$ cat src/rtl/mux_rr_stream_pkg.sv
// mux_pkg: shared definitions for the round-robin stream mux family.
//   ch_width()  - channel-index width for n channels, never below 1 bit
//   DEFAULT_*   - default data width and channel count
//   gnt_vec_t   - one-hot grant vector for the default channel count
package mux_pkg;

    localparam int DEFAULT_WIDTH = 8;
    localparam int DEFAULT_CH    = 4;

    function automatic int ch_width(input int n);
        int w;
        w = 1;
        for (int i = 1; i < 32; i++) begin
            if ((1 << w) < n) w = w + 1;
        end
        return w;
    endfunction

    typedef logic [DEFAULT_CH-1:0] gnt_vec_t;

endpackage

$ cat src/rtl/mux_rr_stream_rr_arbiter.sv
// rr_arbiter: combinational round-robin arbiter.
// Grants the first requesting channel found searching upward from ptr,
// wrapping CH-1 -> 0. Nothing is granted while en is low.
//   req     [CH]    request per channel
//   ptr     [CH_W]  highest-priority channel this cycle (must be < CH)
//   en              grant enable
//   gnt     [CH]    one-hot grant, or zero
//   gnt_idx [CH_W]  index of the granted channel (0 when no grant)
module rr_arbiter
    import mux_pkg::*;
#(
    parameter int CH   = DEFAULT_CH,
    parameter int CH_W = ch_width(CH)
) (
    input  logic [CH-1:0]   req,
    input  logic [CH_W-1:0] ptr,
    input  logic            en,
    output logic [CH-1:0]   gnt,
    output logic [CH_W-1:0] gnt_idx
);

    always_comb begin
        int              w_idx;
        logic [CH_W-1:0] w_idx_l;
        logic            w_found;
        gnt     = '0;
        gnt_idx = '0;
        w_found = 1'b0;
        w_idx   = 0;
        w_idx_l = '0;
        for (int k = 0; k < CH; k++) begin
            // ptr < CH and k < CH, so one subtraction is enough to wrap
            w_idx = int'(ptr) + k;
            if (w_idx >= CH) w_idx = w_idx - CH;
            w_idx_l = CH_W'(w_idx);
            if (en && !w_found && req[w_idx_l]) begin
                w_found      = 1'b1;
                gnt[w_idx_l] = 1'b1;
                gnt_idx      = w_idx_l;
            end
        end
    end

endmodule

$ cat src/rtl/mux_rr_stream.sv
// mux_rr_stream: CH-channel valid/ready stream mux with round-robin
// arbitration feeding a registered one-entry output buffer.
// Handshake: a word moves on any port in a cycle where valid and ready are
// both high at the rising edge; in_ready is one-hot or zero and never
// depends on anything later in the cycle than in_valid/out_ready.
// The buffer reloads when empty or draining (load), so throughput is one
// word per cycle with one cycle of latency.
//   clk, rst             clock, asynchronous active-high reset
//   in_valid  [CH]       per-channel valid
//   in_data   [CH*WIDTH] channel i at [i*WIDTH +: WIDTH]
//   in_ready  [CH]       per-channel accept
//   out_valid/out_data/out_ch/out_ready  buffered output word and source
// Optional macro MUX_FORCE_SEL_EN adds force_en/force_sel: a forced grant
// takes channel force_sel only, and does not move the round-robin pointer.
module mux_rr_stream
    import mux_pkg::*;
#(
    parameter  int WIDTH = DEFAULT_WIDTH,
    parameter  int CH    = DEFAULT_CH,
    localparam int CH_W  = ch_width(CH)
) (
    input  logic                clk,
    input  logic                rst,
    input  logic [CH-1:0]       in_valid,
    input  logic [CH*WIDTH-1:0] in_data,
    output logic [CH-1:0]       in_ready,
    output logic                out_valid,
    output logic [WIDTH-1:0]    out_data,
    output logic [CH_W-1:0]     out_ch,
`ifdef MUX_FORCE_SEL_EN
    input  logic                force_en,
    input  logic [CH_W-1:0]     force_sel,
`endif
    input  logic                out_ready
);

    logic              r_out_valid;
    logic [WIDTH-1:0]  r_out_data;
    logic [CH_W-1:0]   r_out_ch;
    logic [CH_W-1:0]   r_ptr;

    logic              w_load;
    logic              w_rr_en;
    logic [CH-1:0]     w_rr_gnt;
    logic [CH_W-1:0]   w_rr_idx;
    logic [CH-1:0]     w_gnt;
    logic [CH_W-1:0]   w_idx;
    logic              w_fire;
    logic              w_forced;
    logic [WIDTH-1:0]  w_data;

    assign w_load = !r_out_valid || out_ready;

`ifdef MUX_FORCE_SEL_EN
    logic [CH-1:0] w_sel_gnt;

    assign w_rr_en = w_load && !rst && !force_en;

    always_comb begin
        w_sel_gnt = '0;
        if (w_load && !rst && (32'(force_sel) < CH) && in_valid[force_sel])
            w_sel_gnt[force_sel] = 1'b1;
    end

    assign w_forced = force_en;
    assign w_gnt    = force_en ? w_sel_gnt : w_rr_gnt;
    assign w_idx    = force_en ? force_sel : w_rr_idx;
`else
    assign w_rr_en  = w_load && !rst;
    assign w_forced = 1'b0;
    assign w_gnt    = w_rr_gnt;
    assign w_idx    = w_rr_idx;
`endif

    rr_arbiter #(
        .CH   (CH),
        .CH_W (CH_W)
    ) u_arb (
        .req     (in_valid),
        .ptr     (r_ptr),
        .en      (w_rr_en),
        .gnt     (w_rr_gnt),
        .gnt_idx (w_rr_idx)
    );

    assign w_fire = |w_gnt;

    // AND-OR select on the one-hot grant: unselected channels are masked by
    // zero, so X on their data cannot reach the buffer.
    always_comb begin
        w_data = '0;
        for (int i = 0; i < CH; i++) begin
            w_data = w_data | (in_data[i*WIDTH +: WIDTH] & {WIDTH{w_gnt[i]}});
        end
    end

    always_ff @(posedge clk or posedge rst) begin
        if (rst) begin
            r_out_valid <= 1'b0;
            r_out_data  <= '0;
            r_out_ch    <= '0;
            r_ptr       <= '0;
        end else if (w_load) begin
            if (w_fire) begin
                r_out_valid <= 1'b1;
                r_out_data  <= w_data;
                r_out_ch    <= w_idx;
                if (!w_forced)
                    r_ptr <= (w_idx == CH_W'(CH-1)) ? '0 : w_idx + 1'b1;
            end else begin
                r_out_valid <= 1'b0;
            end
        end
    end

    assign in_ready  = w_gnt;
    assign out_valid = r_out_valid;
    assign out_data  = r_out_data;
    assign out_ch    = r_out_ch;

endmodule

$ cat config.mk
export PLATFORM = ihp-sg13g2
export DESIGN_NAME = mux_rr_stream
export DESIGN_NICKNAME = d
export VERILOG_FILES = /design/src/rtl/mux_rr_stream_pkg.sv /design/src/rtl/mux_rr_stream_rr_arbiter.sv /design/src/rtl/mux_rr_stream.sv
export SDC_FILE = /design/constraint.sdc
export NUM_CORES = 1
export LEC_CHECK = 0
export ABC_AREA = 0
export BUFFER_PORTS_ARGS = -buffer_cell sg13g2_buf_2
export CORE_UTILIZATION = 45
export CTS_BUF_LIST = sg13g2_buf_16
export DETAILED_ROUTE_END_ITERATION = 8
export PLACE_DENSITY_LB_ADDON = 0.15
export SYNTH_ARGS = -nofsm -noshare
export SYNTH_HDL_FRONTEND = slang
export SYNTH_SLANG_ARGS = --single-unit
$ cat constraint.sdc
create_clock -name clk -period 2.5 [get_ports clk]
set_input_delay 0.25 -clock clk [delete_from_list [all_inputs] [get_ports clk]]
set_output_delay 0.25 -clock clk [all_outputs]
set_load 0.1 [all_outputs]
## Word level (Yosys, flattened, before mapping)

Cells that the tools add are included.
W data, S select, Z words.

- Register bits after elaboration: 13
- Output and inout port bits: 15

- Add/sub/neg operators: 8
- Magnitude comparators: 12
- Equal/unequal tests: 1
- Muxes and demuxes: 33
- Bitwise gates (word level): 10
- Reduce and logical (&&, ||, !) cells: 20

Operators by type and width:

| operator | count |
|---|---|
| $and A8 B8 Y8 | 4 |
| $or A8 B8 Y8 | 3 |
| $mux W2 | 9 |
| $mux W4 | 4 |
| $logic_and A1 B1 Y1 | 12 |
| $lt A2 B3 Y1 const B | 4 |
| $mux W1 | 12 |
| $or A4 B4 Y4 | 3 |
| $ge A3 B3 Y1 const B | 3 |
| $bmux W1 S2 | 4 |
| $demux W1 S2 | 4 |
| $ge A2 B1 Y1 const B | 4 |
| $sub A2 B1 Y2 const B | 4 |
| $add A2 B2 Y3 const B | 2 |
| $logic_not A1 Y1 | 5 |
| $reduce_or A4 Y1 | 1 |
| $add A2 B1 Y3 const B | 1 |
| $ge A2 B3 Y1 const B | 1 |
| $add A2 B1 Y2 const B | 1 |
| $eq A2 B2 Y1 const B | 1 |
| $reduce_and A2 Y1 | 1 |
| $logic_or A1 B1 Y1 | 1 |

## Longest topological paths before layout

Gate-level depths: netlist (run 1).

- Depth after elaboration: 22
- Mapped depth: 9
- Depth with buffers taken out: 6

## Cells and area by module

Synthesis (run 1) repeated with hierarchy kept, for this count alone.

- Cells, all modules: 106
- Area total of the unflattened synthesis: 1,728.4 sq um

Modules (own cells, without submodules):

| module | times used | cells each | area an instance (sq um) | sequential area each (sq um) |
|---|---|---|---|---|
| mux_rr_stream | 1 | 62 | 1,309.4 | 636.9 |
| rr_arbiter | 1 | 44 | 419.0 | 0.0 |

## Least setup slack after synthesis (run 1)

OpenSTA, ideal clock, no wires.

- Path type: register -> register
- From: reg r_out_valid, in the netlist out_valid
- To: reg r_out_data[0], in the netlist out_data[0]
- Arrival: 1,768 ps
- Setup slack: 600 ps
- Stages on the path, launching flop included: 7
- Buffers on the path: 0
- Period minus slack after synthesis: 1,900 ps
- Path through: dfrbpq_1 > nor2b_1 > nor2_1 > nand2_1 > a21oi_1 > a221oi_1 > o21ai_1

- Elaborated cells between the ends (all ways): 32
- Those cells by class: mux (7); bitwise (10); reduce/logical (15)

RTL lines:

| what | line | source |
|---|---|---|
| from (decl) | mux_rr_stream.sv:37 | `logic r_out_valid;` |
| from (signal assigned) | mux_rr_stream.sv:99 | `r_out_valid <= 1'b0;` |
| from (signal assigned) | mux_rr_stream.sv:105 | `r_out_valid <= 1'b1;` |
| from (signal assigned) | mux_rr_stream.sv:111 | `r_out_valid <= 1'b0;` |
| $logic_not A1 Y1 * | mux_rr_stream.sv:52 | `assign w_load = !r_out_valid \|\| out_ready;` |
| $logic_or A1 B1 Y1 * | mux_rr_stream.sv:52 |  |
| $logic_and A1 B1 Y1 * | mux_rr_stream.sv:69 | `assign w_rr_en = w_load && !rst;` |
| $logic_and A1 B1 Y1 | mux_rr_stream_rr_arbiter.sv:36 | `if (en && !w_found && req[w_idx_l]) begin` |
| $mux W1 | mux_rr_stream_rr_arbiter.sv:36 |  |
| $logic_not A1 Y1 | mux_rr_stream_rr_arbiter.sv:36 |  |
| $logic_and A1 B1 Y1 (2 in a row) | mux_rr_stream_rr_arbiter.sv:36 |  |
| $mux W1 | mux_rr_stream_rr_arbiter.sv:36 |  |
| $logic_not A1 Y1 | mux_rr_stream_rr_arbiter.sv:36 |  |
| $logic_and A1 B1 Y1 (2 in a row) | mux_rr_stream_rr_arbiter.sv:36 |  |
| $mux W1 | mux_rr_stream_rr_arbiter.sv:36 |  |
| $logic_not A1 Y1 | mux_rr_stream_rr_arbiter.sv:36 |  |
| $logic_and A1 B1 Y1 (2 in a row) | mux_rr_stream_rr_arbiter.sv:36 |  |
| $mux W4 * | mux_rr_stream_rr_arbiter.sv:36 |  |
| via in_ready[2] | mux_rr_stream.sv:26 | `output logic [CH-1:0] in_ready,` |
| $and A8 B8 Y8 | mux_rr_stream.sv:93 | `w_data = w_data \| (in_data[i*WIDTH +: WIDTH] & {WIDTH{w_gnt[i]}});` |
| $or A8 B8 Y8 (2 in a row) | mux_rr_stream.sv:93 |  |
| to (signal assigned) | mux_rr_stream.sv:106 | `r_out_data <= w_data;` |
| to (decl) | mux_rr_stream.sv:38 | `logic [WIDTH-1:0] r_out_data;` |

The timed path passes the listed nets; every way through them passes the cells marked *.
A chain may end at the register's enable or synchronous reset.

## Worst setup path in the final report (run 1)

- From: reg r_ptr[0]
- To: out in_ready[3]

- Longest elaborated chain between the ends: 18
- Elaborated cells between the ends (all ways): 63
- Those cells by class: add/sub (7); order compare (12); mux (27); bitwise (3); reduce/logical (14)

Ends and longest elaborated chain:

| what | line | source |
|---|---|---|
| from (decl) | mux_rr_stream.sv:40 | `logic [CH_W-1:0] r_ptr;` |
| from (signal assigned) | mux_rr_stream.sv:109 | `r_ptr <= (w_idx == CH_W'(CH-1)) ? '0 : w_idx + 1'b1;` |
| parallel branches: the longest is 17 deep, another holds $add A2 B1 Y3 | -- |  |
| $mux W4 * | mux_rr_stream_rr_arbiter.sv:36 |  |
| to (decl) | mux_rr_stream.sv:26 |  |

Mark *: on every way between the ends. The select of a mux whose other input is x is not followed.

==> flow_metrics.py, run 1 <==
metrics = {
    "sta": {
        "setup_viol": 0,
        "fmax_mhz": 542,
        "holdWs_ps": 303,
        "drv_fanout": 0,
        "period_share_pct": 73.8,
        "finalCriticalPeriod_ps": 1840,
        "worst_pin_slew_ps": 359,
        "rsz0062_at_grt": "false",
        "drv_slew": 0,
        "hold_viol": 0,
        "setup_tns_ps": 0,
        "clock_skew_ps": 0.465,
        "slew_headroom_pct": 85.7,
        "setup_slack_ps": 656,
    },
    "cells_and_area": {
        "drive_above_1_share_pct": 29.0,
        "nets": 257,
        "diodes": 0,
        "instances_no_fill": 217,
        "syn2layout_area_growth_pct": 29.0,
    },
    "yosys": {
        "synth_comb_area_leader": "compound AO/OA/AOI/OAI gates",
        "synth_area_um2": 2010,
        "muxShareOfSynthArea_pct": 0.903,
        "yosysWarnings": 1,
        "ys_top_cells_by_area": "dfrbpq_1, o21ai_1, a221oi_1",
        "synth_cells": 156,
        "synth-simple-area-share_pct": 24.4,
        "synth_top_area_share_pct": 31.7,
        "synth.avg_cell_area_um2": 12.9,
        "synthXorXnorAreaFrac_pct": 0,
        "synth_nets": 195,
        "ys_ff_latch": 13,
        "synth_seq_area_share_pct": 31.7,
        "synth_area_leader_cell": "dfrbpq_1",
        "synthFlopType": "dfrbpq_1",
        "synth_cell_type_count": 31,
        "synth_compound_area_share_pct": 29.2,
    },
    "placement": {
        "gp_congestion": 0.555,
        "placed_cells": 213,
        "io_buffers": 53,
        "dp_hpwl_um": 4310,
        "pre_cts_ws_ps": 742,
    },
    "die": {
        "die_w_um": 102,
        "fp-row-count": 17,
        "dieArea_um2": 10400,
        "die_h_um": 102,
        "io_pins": 54,
        "core_area_um2": 4260,
        "taps": 0,
        "start_util_pct": 47.2,
    },
    "worst_setup_path": {
        "startpoint_type": "flip-flop",
        "crit_start": "r_ptr[0]$_DFFE_PP0P_",
        "cp.required_ps": 2250,
        "arrival_ps": 1590,
        "critPathKind": "reg2out",
        "r2r-start": "r_ptr[0]$_DFFE_PP0P_",
        "crit_fanout": 8,
        "cp-end-kind": "output port",
    },
    "clock_network": {
        "clk_latency_ps": 120,
        "cts.repair.resized": 0,
        "cts_buffer_depth": 2,
        "cts_buffers": 3,
        "h-tree-depth": 1,
        "cts.clk_slew.worst_paths_ps": 20,
        "clock_sinks": 13,
        "postCtsSetupBuffers": 0,
        "root_buffer": "buf_16",
        "cts_tree": "done",
        "hold_buffers": 0,
    },
    "grt": {
        "grt_pass1_vias": 1343,
        "grt_max_degree": 9,
        "overflow": 0,
        "grt_pass1_wl_um": 8590,
        "grt_use_total_pct": 7.28,
        "antenna_found_initial": 0,
    },
    "pwr": {
        "finalPower_w": 0.00148,
        "power_density_nw_per_um2": 571,
        "vdd_drop_max_v": 0.00464,
        "leakage_nw": 120,
    },
    "detailed_routing": {
        "wl_per_cell_um": 24.5,
        "postRouteAntennaNets": 0,
        "viasPerCell": 6.06,
        "drc": 0,
        "wl_um": 5320,
        "drt_iter0_drc": 123,
        "dr_total_vias": 1315,
        "first_pass_iters": 4,
    },
    "hold_path": {
        "hold_start": "in_data[30]",
        "min_path_type": "in2reg",
    },
    "run": {
        "maxCapViolations": 0,
    },
    "outcome": {
        "status": "completed",
    },
}
==> stage by stage <==
step	util, %	instance area [µm²]
final	60.9	2590
after global routing	60.9	2590
after CTS	60.9	2590
after detailed placement	57.5	2450
after global placement	57.5	2450
after floorplan	-	2010
==> flip-flops by register name, summed over array words and instances (netlist names) <==
register	count
out_valid	1
out_ch	2
r_ptr	2
out_data	8
==> critical path, stage by stage, from the launching register on <==
cell,delay [ps]
dfrbpq_1,240
buf_1,190
nor2b_1,140
a22oi_1,90
or2_1,130
a221oi_1,280
a21oi_2,130
inv_1,50
buf_2,220
==> cells in the mapped netlist, types with 2 or more instances <==
| master | number |
|---|---|
| a21oi_1 | 8 |
| nand2_1 | 6 |
| nor4_1 | 2 |
| buf_2 | 4 |
| o21ai_1 | 27 |
| nor2b_1 | 5 |
| nand3_1 | 10 |
| a21o_1 | 2 |
| inv_1 | 25 |
| nand2b_1 | 5 |
| buf_1 | 3 |
| nor2b_2 | 3 |
| or2_1 | 3 |
| dfrbpq_1 | 13 |
| nor2_1 | 9 |
| a221oi_1 | 12 |
| a22oi_1 | 5 |
==> cell usage in the layout (no fill, tap or decap), types with 6 or more instances in the layout <==
cell type | synthesis | layout
dfrbpq_1 | 13 | 13
a221oi_1 | 12 | 12
o21ai_1 | 27 | 27
nor2_1 | 9 | 9
a21oi_1 | 8 | 8
inv_1 | 25 | 26
buf_1 | 3 | 14
nand2_1 | 6 | 6
nand3_1 | 10 | 10
buf_2 | 4 | 53
==> report_power, final <==
group          switching [W]  internal [W]
combinational       0.000570      0.000203
clock              0.0000627      0.000176
sequential         0.0000447      0.000424
total               0.000677      0.000803
==> cells by family after synthesis <==
kind of cell	Yosys count
buffers and inverters	35
muxes	1
DFF	13
and+or+nand+nor	52
AOI/OAI and AO/OA	55
==> final cells by class <==
type / count / area, µm²
Clock buffer: 3 / 136
Clock inverter: 1 / 5.44
Fill cell: 241 / 1670
Inverter: 25 / 136
Multi-Input combinational cell: 108 / 1090
Sequential cell: 13 / 637
Timing Repair Buffer: 67 / 582
==> layer usage <==
layer	GRT usage (%)	wire length (µm)
Metal5	0	0
Metal4	0.188	219
Metal3	10.8	2340
Metal2	19.4	2760
==> final timing paths <==
check	end	slack, ps	cells after the start
max in group asynchronous	out_data[3]$_DFFE_PP0P_	1590	4
min in group asynchronous	out_data[0]$_DFFE_PP0P_	610	3
setup / recovery	in_ready[3]	660	8
setup reg to reg	out_data[2]$_DFFE_PP0P_	870	8
hold / removal	out_data[6]$_DFFE_PP0P_	300	3
hold reg to reg	out_ch[1]$_DFFE_PP0P_	320	2
Note: power is estimated with default switching activity, not from simulation.
==> inputs of run 2 (changes only) <==
clock period = 1.7 ns   (was 2.5 ns; I/O delays follow)
==> flow_metrics.py, run 2 (synthesis gave the netlist of run 1 again) <==
metrics = {
    "clock_network": {
        "cts.clk_slew.worst_paths_ps": 20,
        "clk_latency_ps": 120,
        "root_buffer": "buf_16",
        "postCtsSetupBuffers": 0,
        "cts_tree": "done",
        "clock_sinks": 13,
        "cts_buffer_depth": 2,
        "cts_buffers": 3,
        "h-tree-depth": 1,
    },
    "worst_setup_path": {
        "crit_fanout": 8,
        "startpoint_type": "flip-flop",
        "r2r-start": "r_ptr[1]$_DFFE_PP0P_",
        "critical-path-top-delay-family": "simple AND/OR/NAND/NOR gates",
        "reg2reg_to": "out_data[1]$_DFFE_PP0P_",
        "slowest_stage": "dfrbpq_1",
        "ff2ff_setup_slack_ps": 170,
        "reg2regPathDepth": 8,
        "critPathKind": "reg2out",
        "worstPathCellList": "buf_1, o21ai_1, nor2b_1, or4_1, nor2_1, a21oi_2, inv_1, buf_16",
        "cp_slowest_stage_delay_ps": 260,
        "critPathBufInv": 3,
        "arrival_ps": 1390,
        "cp-end-kind": "output port",
        "cp.required_ps": 1530,
    },
    "die": {
        "start_util_pct": 47.2,
        "taps": 0,
        "io_pins": 54,
        "core_area_um2": 4260,
        "fp-row-count": 17,
        "die_w_um": 102,
        "dieArea_um2": 10400,
        "die_h_um": 102,
    },
    "detailed_routing": {
        "viasPerCell": 6.13,
        "drc": 0,
        "postRouteAntennaNets": 0,
        "dr_total_vias": 1348,
        "wl_um": 5430,
        "drt_iter0_drc": 91,
        "first_pass_iters": 4,
        "wl_per_cell_um": 24.7,
    },
    "sta": {
        "slew_headroom_pct": 89.7,
        "fmax_mhz": 642,
        "worst_pin_slew_ps": 259,
        "clock_skew_ps": 0.135,
        "drv_slew": 0,
        "setup_tns_ps": 0,
        "period_share_pct": 91.6,
        "setup_viol": 0,
        "finalCriticalPeriod_ps": 1560,
        "hold_viol": 0,
        "drv_fanout": 0,
        "holdWs_ps": 227,
        "rsz0062_at_grt": "false",
    },
    "hold_path": {
        "hold_start": "in_data[28]",
        "min_path_cells": 3,
        "hold_path_end": "out_data[4]$_DFFE_PP0P_",
        "min_path_type": "in2reg",
    },
    "placement": {
        "dp_hpwl_um": 4570,
        "io_buffers": 53,
        "gp_congestion": 0.584,
        "placed_cells": 216,
    },
    "run": {
        "maxCapViolations": 0,
    },
    "pwr": {
        "p_int_w": 0.00121,
        "p_comb_share_pct": 53.2,
        "p_sw_w": 0.000995,
        "power_density_nw_per_um2": 827,
        "leakage_nw": 116,
        "vdd_drop_max_v": 0.00663,
        "clockPowerShare_pct": 15.6,
        "seq_power_share_pct": 31.2,
        "swShare_pct": 45.1,
    },
    "grt": {
        "overflow": 0,
        "grt_max_degree": 9,
        "grt_pass1_vias": 1356,
        "grt_pass1_wl_um": 8700,
        "antenna_found_initial": 0,
        "grt_use_total_pct": 7.35,
    },
    "cells_and_area": {
        "diodes": 0,
        "nets": 260,
        "largest_register_ffs": 8,
        "final_common_cell": "buf_2",
        "syn2layout_area_growth_pct": 33.0,
        "drive_above_1_share_pct": 29.5,
        "final.fill_count": 250,
        "instances_no_fill": 220,
        "final_cell_mix": "buf_2, o21ai_1, inv_1",
    },
    "outcome": {
        "status": "completed",
    },
}
run 2: layout make-up:
type | instances | area (µm²) | share of cell area (%)
multi-input combinational | 108 | 1100 | 41.2
clock inverter | 1 | 5.44 | 0.204
sequential | 13 | 637 | 23.8
timing repair buffer | 70 | 657 | 24.6
inverter | 25 | 136 | 5.10
clock buffer | 3 | 136 | 5.10
run 2: power groups by stage:
stage	clock network (W)	logic, W	registers (W)
6_report	0.000344	0.00118	0.000689
5_1_grt	0.000359	0.00125	0.000701
4_1_cts	0.000348	0.00117	0.000688
3_5_place_dp	0	0.00117	0.000688
3_3_place_gp	0	0.00115	0.000685
2_1_floorplan	0	0.000515	0.00110
run 2: metal layers:
| layer | vias to the layer above | routed length, µm | global-route usage (%) |
|---|---|---|---|
| Metal4 | 0 | 312 | 0.329 |
| Metal5 | - | 0 | 0 |
| Metal2 | 610 | 2830 | 20.2 |
| Metal3 | 57 | 2290 | 10.4 |
| Metal1 | 681 | - | - |
run 2: metrics by stage:
stage | cell area, µm² | worst slack [ps] | power (W) | util (%)
floorplan | 2010 | 3.80 | 0.00161 | -
global placement | 2530 | 262 | 0.00184 | 59.4
detailed placement | 2530 | 153 | 0.00186 | 59.4
CTS | 2670 | 147 | 0.00221 | 62.7
global route | 2670 | 39.3 | 0.00231 | 62.7
finish | 2670 | 142 | 0.00221 | 62.7
run 2: worst reg2reg max path, stage delays in order, from the launching register on:
cell      delay, ps
dfrbpq_1        260
buf_1           180
nor2_1           80
a221oi_1        210
a21oi_1          80
a221oi_1        220
buf_2           180
a221oi_1        110
o21ai_1          60
run 2: worst max path at each step:
| stage | cells after the start | start | slack, ps | end |
|---|---|---|---|---|
| floorplan | 6 | out_valid$_DFFE_PP0P_ | 4 | in_ready[3] |
| global route | 8 | r_ptr[1]$_DFFE_PP0P_ | 40 | in_ready[3] |
| CTS | 8 | r_ptr[1]$_DFFE_PP0P_ | 150 | out_data[1]$_DFFE_PP0P_ |
| finish | 8 | r_ptr[1]$_DFFE_PP0P_ | 140 | in_ready[3] |
| global placement | 8 | r_ptr[1]$_DFFE_PP0P_ | 260 | out_data[0]$_DFFE_PP0P_ |
| detailed placement | 8 | r_ptr[1]$_DFFE_PP0P_ | 150 | out_data[1]$_DFFE_PP0P_ |
run 2: what timing repair did:
item | in CTS | in global routing
resized for setup | 0 | 1
endpoints found under the setup margin | 0 | 4
hold buffers | 0 | 0
==> inputs of run 3 (changes only) <==
PLACE_DENSITY = 0.87   (was not set)
PLACE_DENSITY_LB_ADDON = not set   (was 0.15)
==> flow_metrics.py, run 3 (synthesis gave the netlist of run 1 again) <==
metrics = {
    "placement": {
        "placed_cells": 217,
        "io_buffers": 53,
        "dp_hpwl_um": 4630,
        "gp_congestion": 0.592,
    },
    "cells_and_area": {
        "diodes": 0,
        "final_cell_mix": "buf_2, o21ai_1, inv_1",
        "instances_no_fill": 221,
        "nets": 261,
        "syn2layout_area_growth_pct": 34.4,
        "final_common_cell": "buf_2",
        "largest_register_ffs": 8,
        "drive_above_1_share_pct": 29.4,
    },
    "hold_path": {
        "hold_path_end": "out_data[1]$_DFFE_PP0P_",
        "min_path_type": "in2reg",
        "hold_start": "in_data[25]",
        "min_path_cells": 3,
    },
    "run": {
        "maxCapViolations": 0,
    },
    "clock_network": {
        "cts_buffers": 3,
        "cts_tree": "done",
        "cts.clk_slew.worst_paths_ps": 20,
        "hold_buffers": 0,
        "h-tree-depth": 1,
        "clk_latency_ps": 120,
        "root_buffer": "buf_16",
        "cts_buffer_depth": 2,
        "clock_sinks": 13,
    },
    "grt": {
        "overflow": 0,
        "grt_use_total_pct": 8.00,
        "grt_pass1_vias": 1378,
        "grt_pass1_wl_um": 9120,
        "antenna_found_initial": 0,
        "grt_max_degree": 9,
    },
    "detailed_routing": {
        "metal4_length_um": 457,
        "dr.max_layer_used": "Metal4",
        "postRouteAntennaNets": 0,
        "wl_metal2_um": 2750,
        "dr_total_vias": 1362,
        "drt_iter0_drc": 237,
        "drc": 0,
        "first_pass_iters": 4,
        "wl_per_cell_um": 25.7,
        "viasPerCell": 6.16,
        "wl_um": 5680,
        "dr_wl_metal3_um": 2470,
    },
    "sta": {
        "rsz0062_at_grt": "false",
        "setup_viol": 0,
        "clock_skew_ps": 0.782,
        "fmax_mhz": 644,
        "drv_slew": 0,
        "worst_pin_slew_ps": 278,
        "hold_viol": 0,
        "finalCriticalPeriod_ps": 1550,
        "slew_headroom_pct": 88.9,
        "drv_fanout": 0,
        "setup_tns_ps": 0,
        "period_share_pct": 91.4,
    },
    "worst_setup_path": {
        "cp_slowest_stage_delay_ps": 240,
        "critPathKind": "reg2out",
        "ff2ff_setup_slack_ps": 210,
        "cp.required_ps": 1530,
        "cp-end-kind": "output port",
        "cpMostUsedCell": "o21ai_1",
        "arrival_ps": 1380,
        "r2r-start": "r_ptr[0]$_DFFE_PP0P_",
        "worstPathCellList": "buf_1, nand2_1, nor4_1, o21ai_1, o21ai_1, a21oi_2, inv_1, buf_16",
        "crit_fanout": 8,
        "reg2regPathDepth": 8,
        "startpoint_type": "flip-flop",
        "slowest_stage": "dfrbpq_1",
        "reg2reg_to": "out_data[4]$_DFFE_PP0P_",
    },
    "outcome": {
        "status": "completed",
    },
    "die": {
        "fp-row-count": 17,
        "die_h_um": 102,
        "io_pins": 54,
        "taps": 0,
        "start_util_pct": 47.2,
        "die_w_um": 102,
        "dieArea_um2": 10400,
        "core_area_um2": 4260,
    },
    "pwr": {
        "power_density_nw_per_um2": 826,
        "finalPower_w": 0.00223,
        "vdd_drop_max_v": 0.00940,
        "leakage_nw": 117,
    },
}
[run 3: changes by cell type in the layout (fill, tap and decap cells not counted), sizes merged]
cell  change
buf       +1
[run 3: how the worst max path moves through the flow]
stage                     startpoint  slack [ps]  cells past startpoint                 endpoint
2_1_floorplan  out_valid$_DFFE_PP0P_           4                      6              in_ready[3]
3_5_place_dp             in_valid[2]         180                      9  out_data[5]$_DFFE_PP0P_
4_1_cts         r_ptr[1]$_DFFE_PP0P_          70                      8              in_ready[3]
6_report        r_ptr[0]$_DFFE_PP0P_         150                      8              in_ready[3]
5_1_grt         r_ptr[1]$_DFFE_PP0P_          10                      8              in_ready[3]
3_3_place_gp             in_valid[2]         250                      9              in_ready[3]
[run 3: worst max-delay path, delay by kind of cell (launching register included)]
family / cells / cell delay [ps]
buffers and inverters: 3 / 400
and+or+nand+nor: 2 / 360
AOI/OAI and AO/OA: 3 / 250
DFF: 1 / 240
[run 3: layer usage]
metal | up-vias | GRT usage, %
Metal3 | 70 | 11.3
Metal4 | 0 | 0.282
Metal5 | - | 0
Metal2 | 608 | 22.0
Metal1 | 684 | -
[run 3: stage by stage]
stage / util, % / hold WS (ps) / setup WS [ps] / cell area [µm²]
finish: 63.4 / 225 / 147 / 2700
global route: 63.4 / 223 / 12.9 / 2700
CTS: 63.4 / 217 / 73.1 / 2700
detailed placement: 60.1 / 325 / 183 / 2560
global placement: 60.1 / 313 / 245 / 2560
floorplan: - / 282 / 3.80 / 2010
[run 3: repair_timing]
item,4_1_cts,5_1_grt
resized for setup,0,1
setup buffers,0,0
endpoints found under the setup margin,0,1
[run 3: area by class of cell]
| type | instances | area, µm² |
|---|---|---|
| flip-flops and latches | 13 | 637 |
| clock inverters | 1 | 5.44 |
| inverters | 25 | 136 |
| fillers | 232 | 1560 |
| repair buffers | 71 | 686 |
| multi-input cells | 108 | 1100 |
| clock buffers | 3 | 136 |
[run 3: power by group]
group	internal, W	switching, W
Sequential	0.000624	0.0000677
Combinational	0.000337	0.000858
Clock	0.000259	0.0000859
Total	0.00122	0.00101
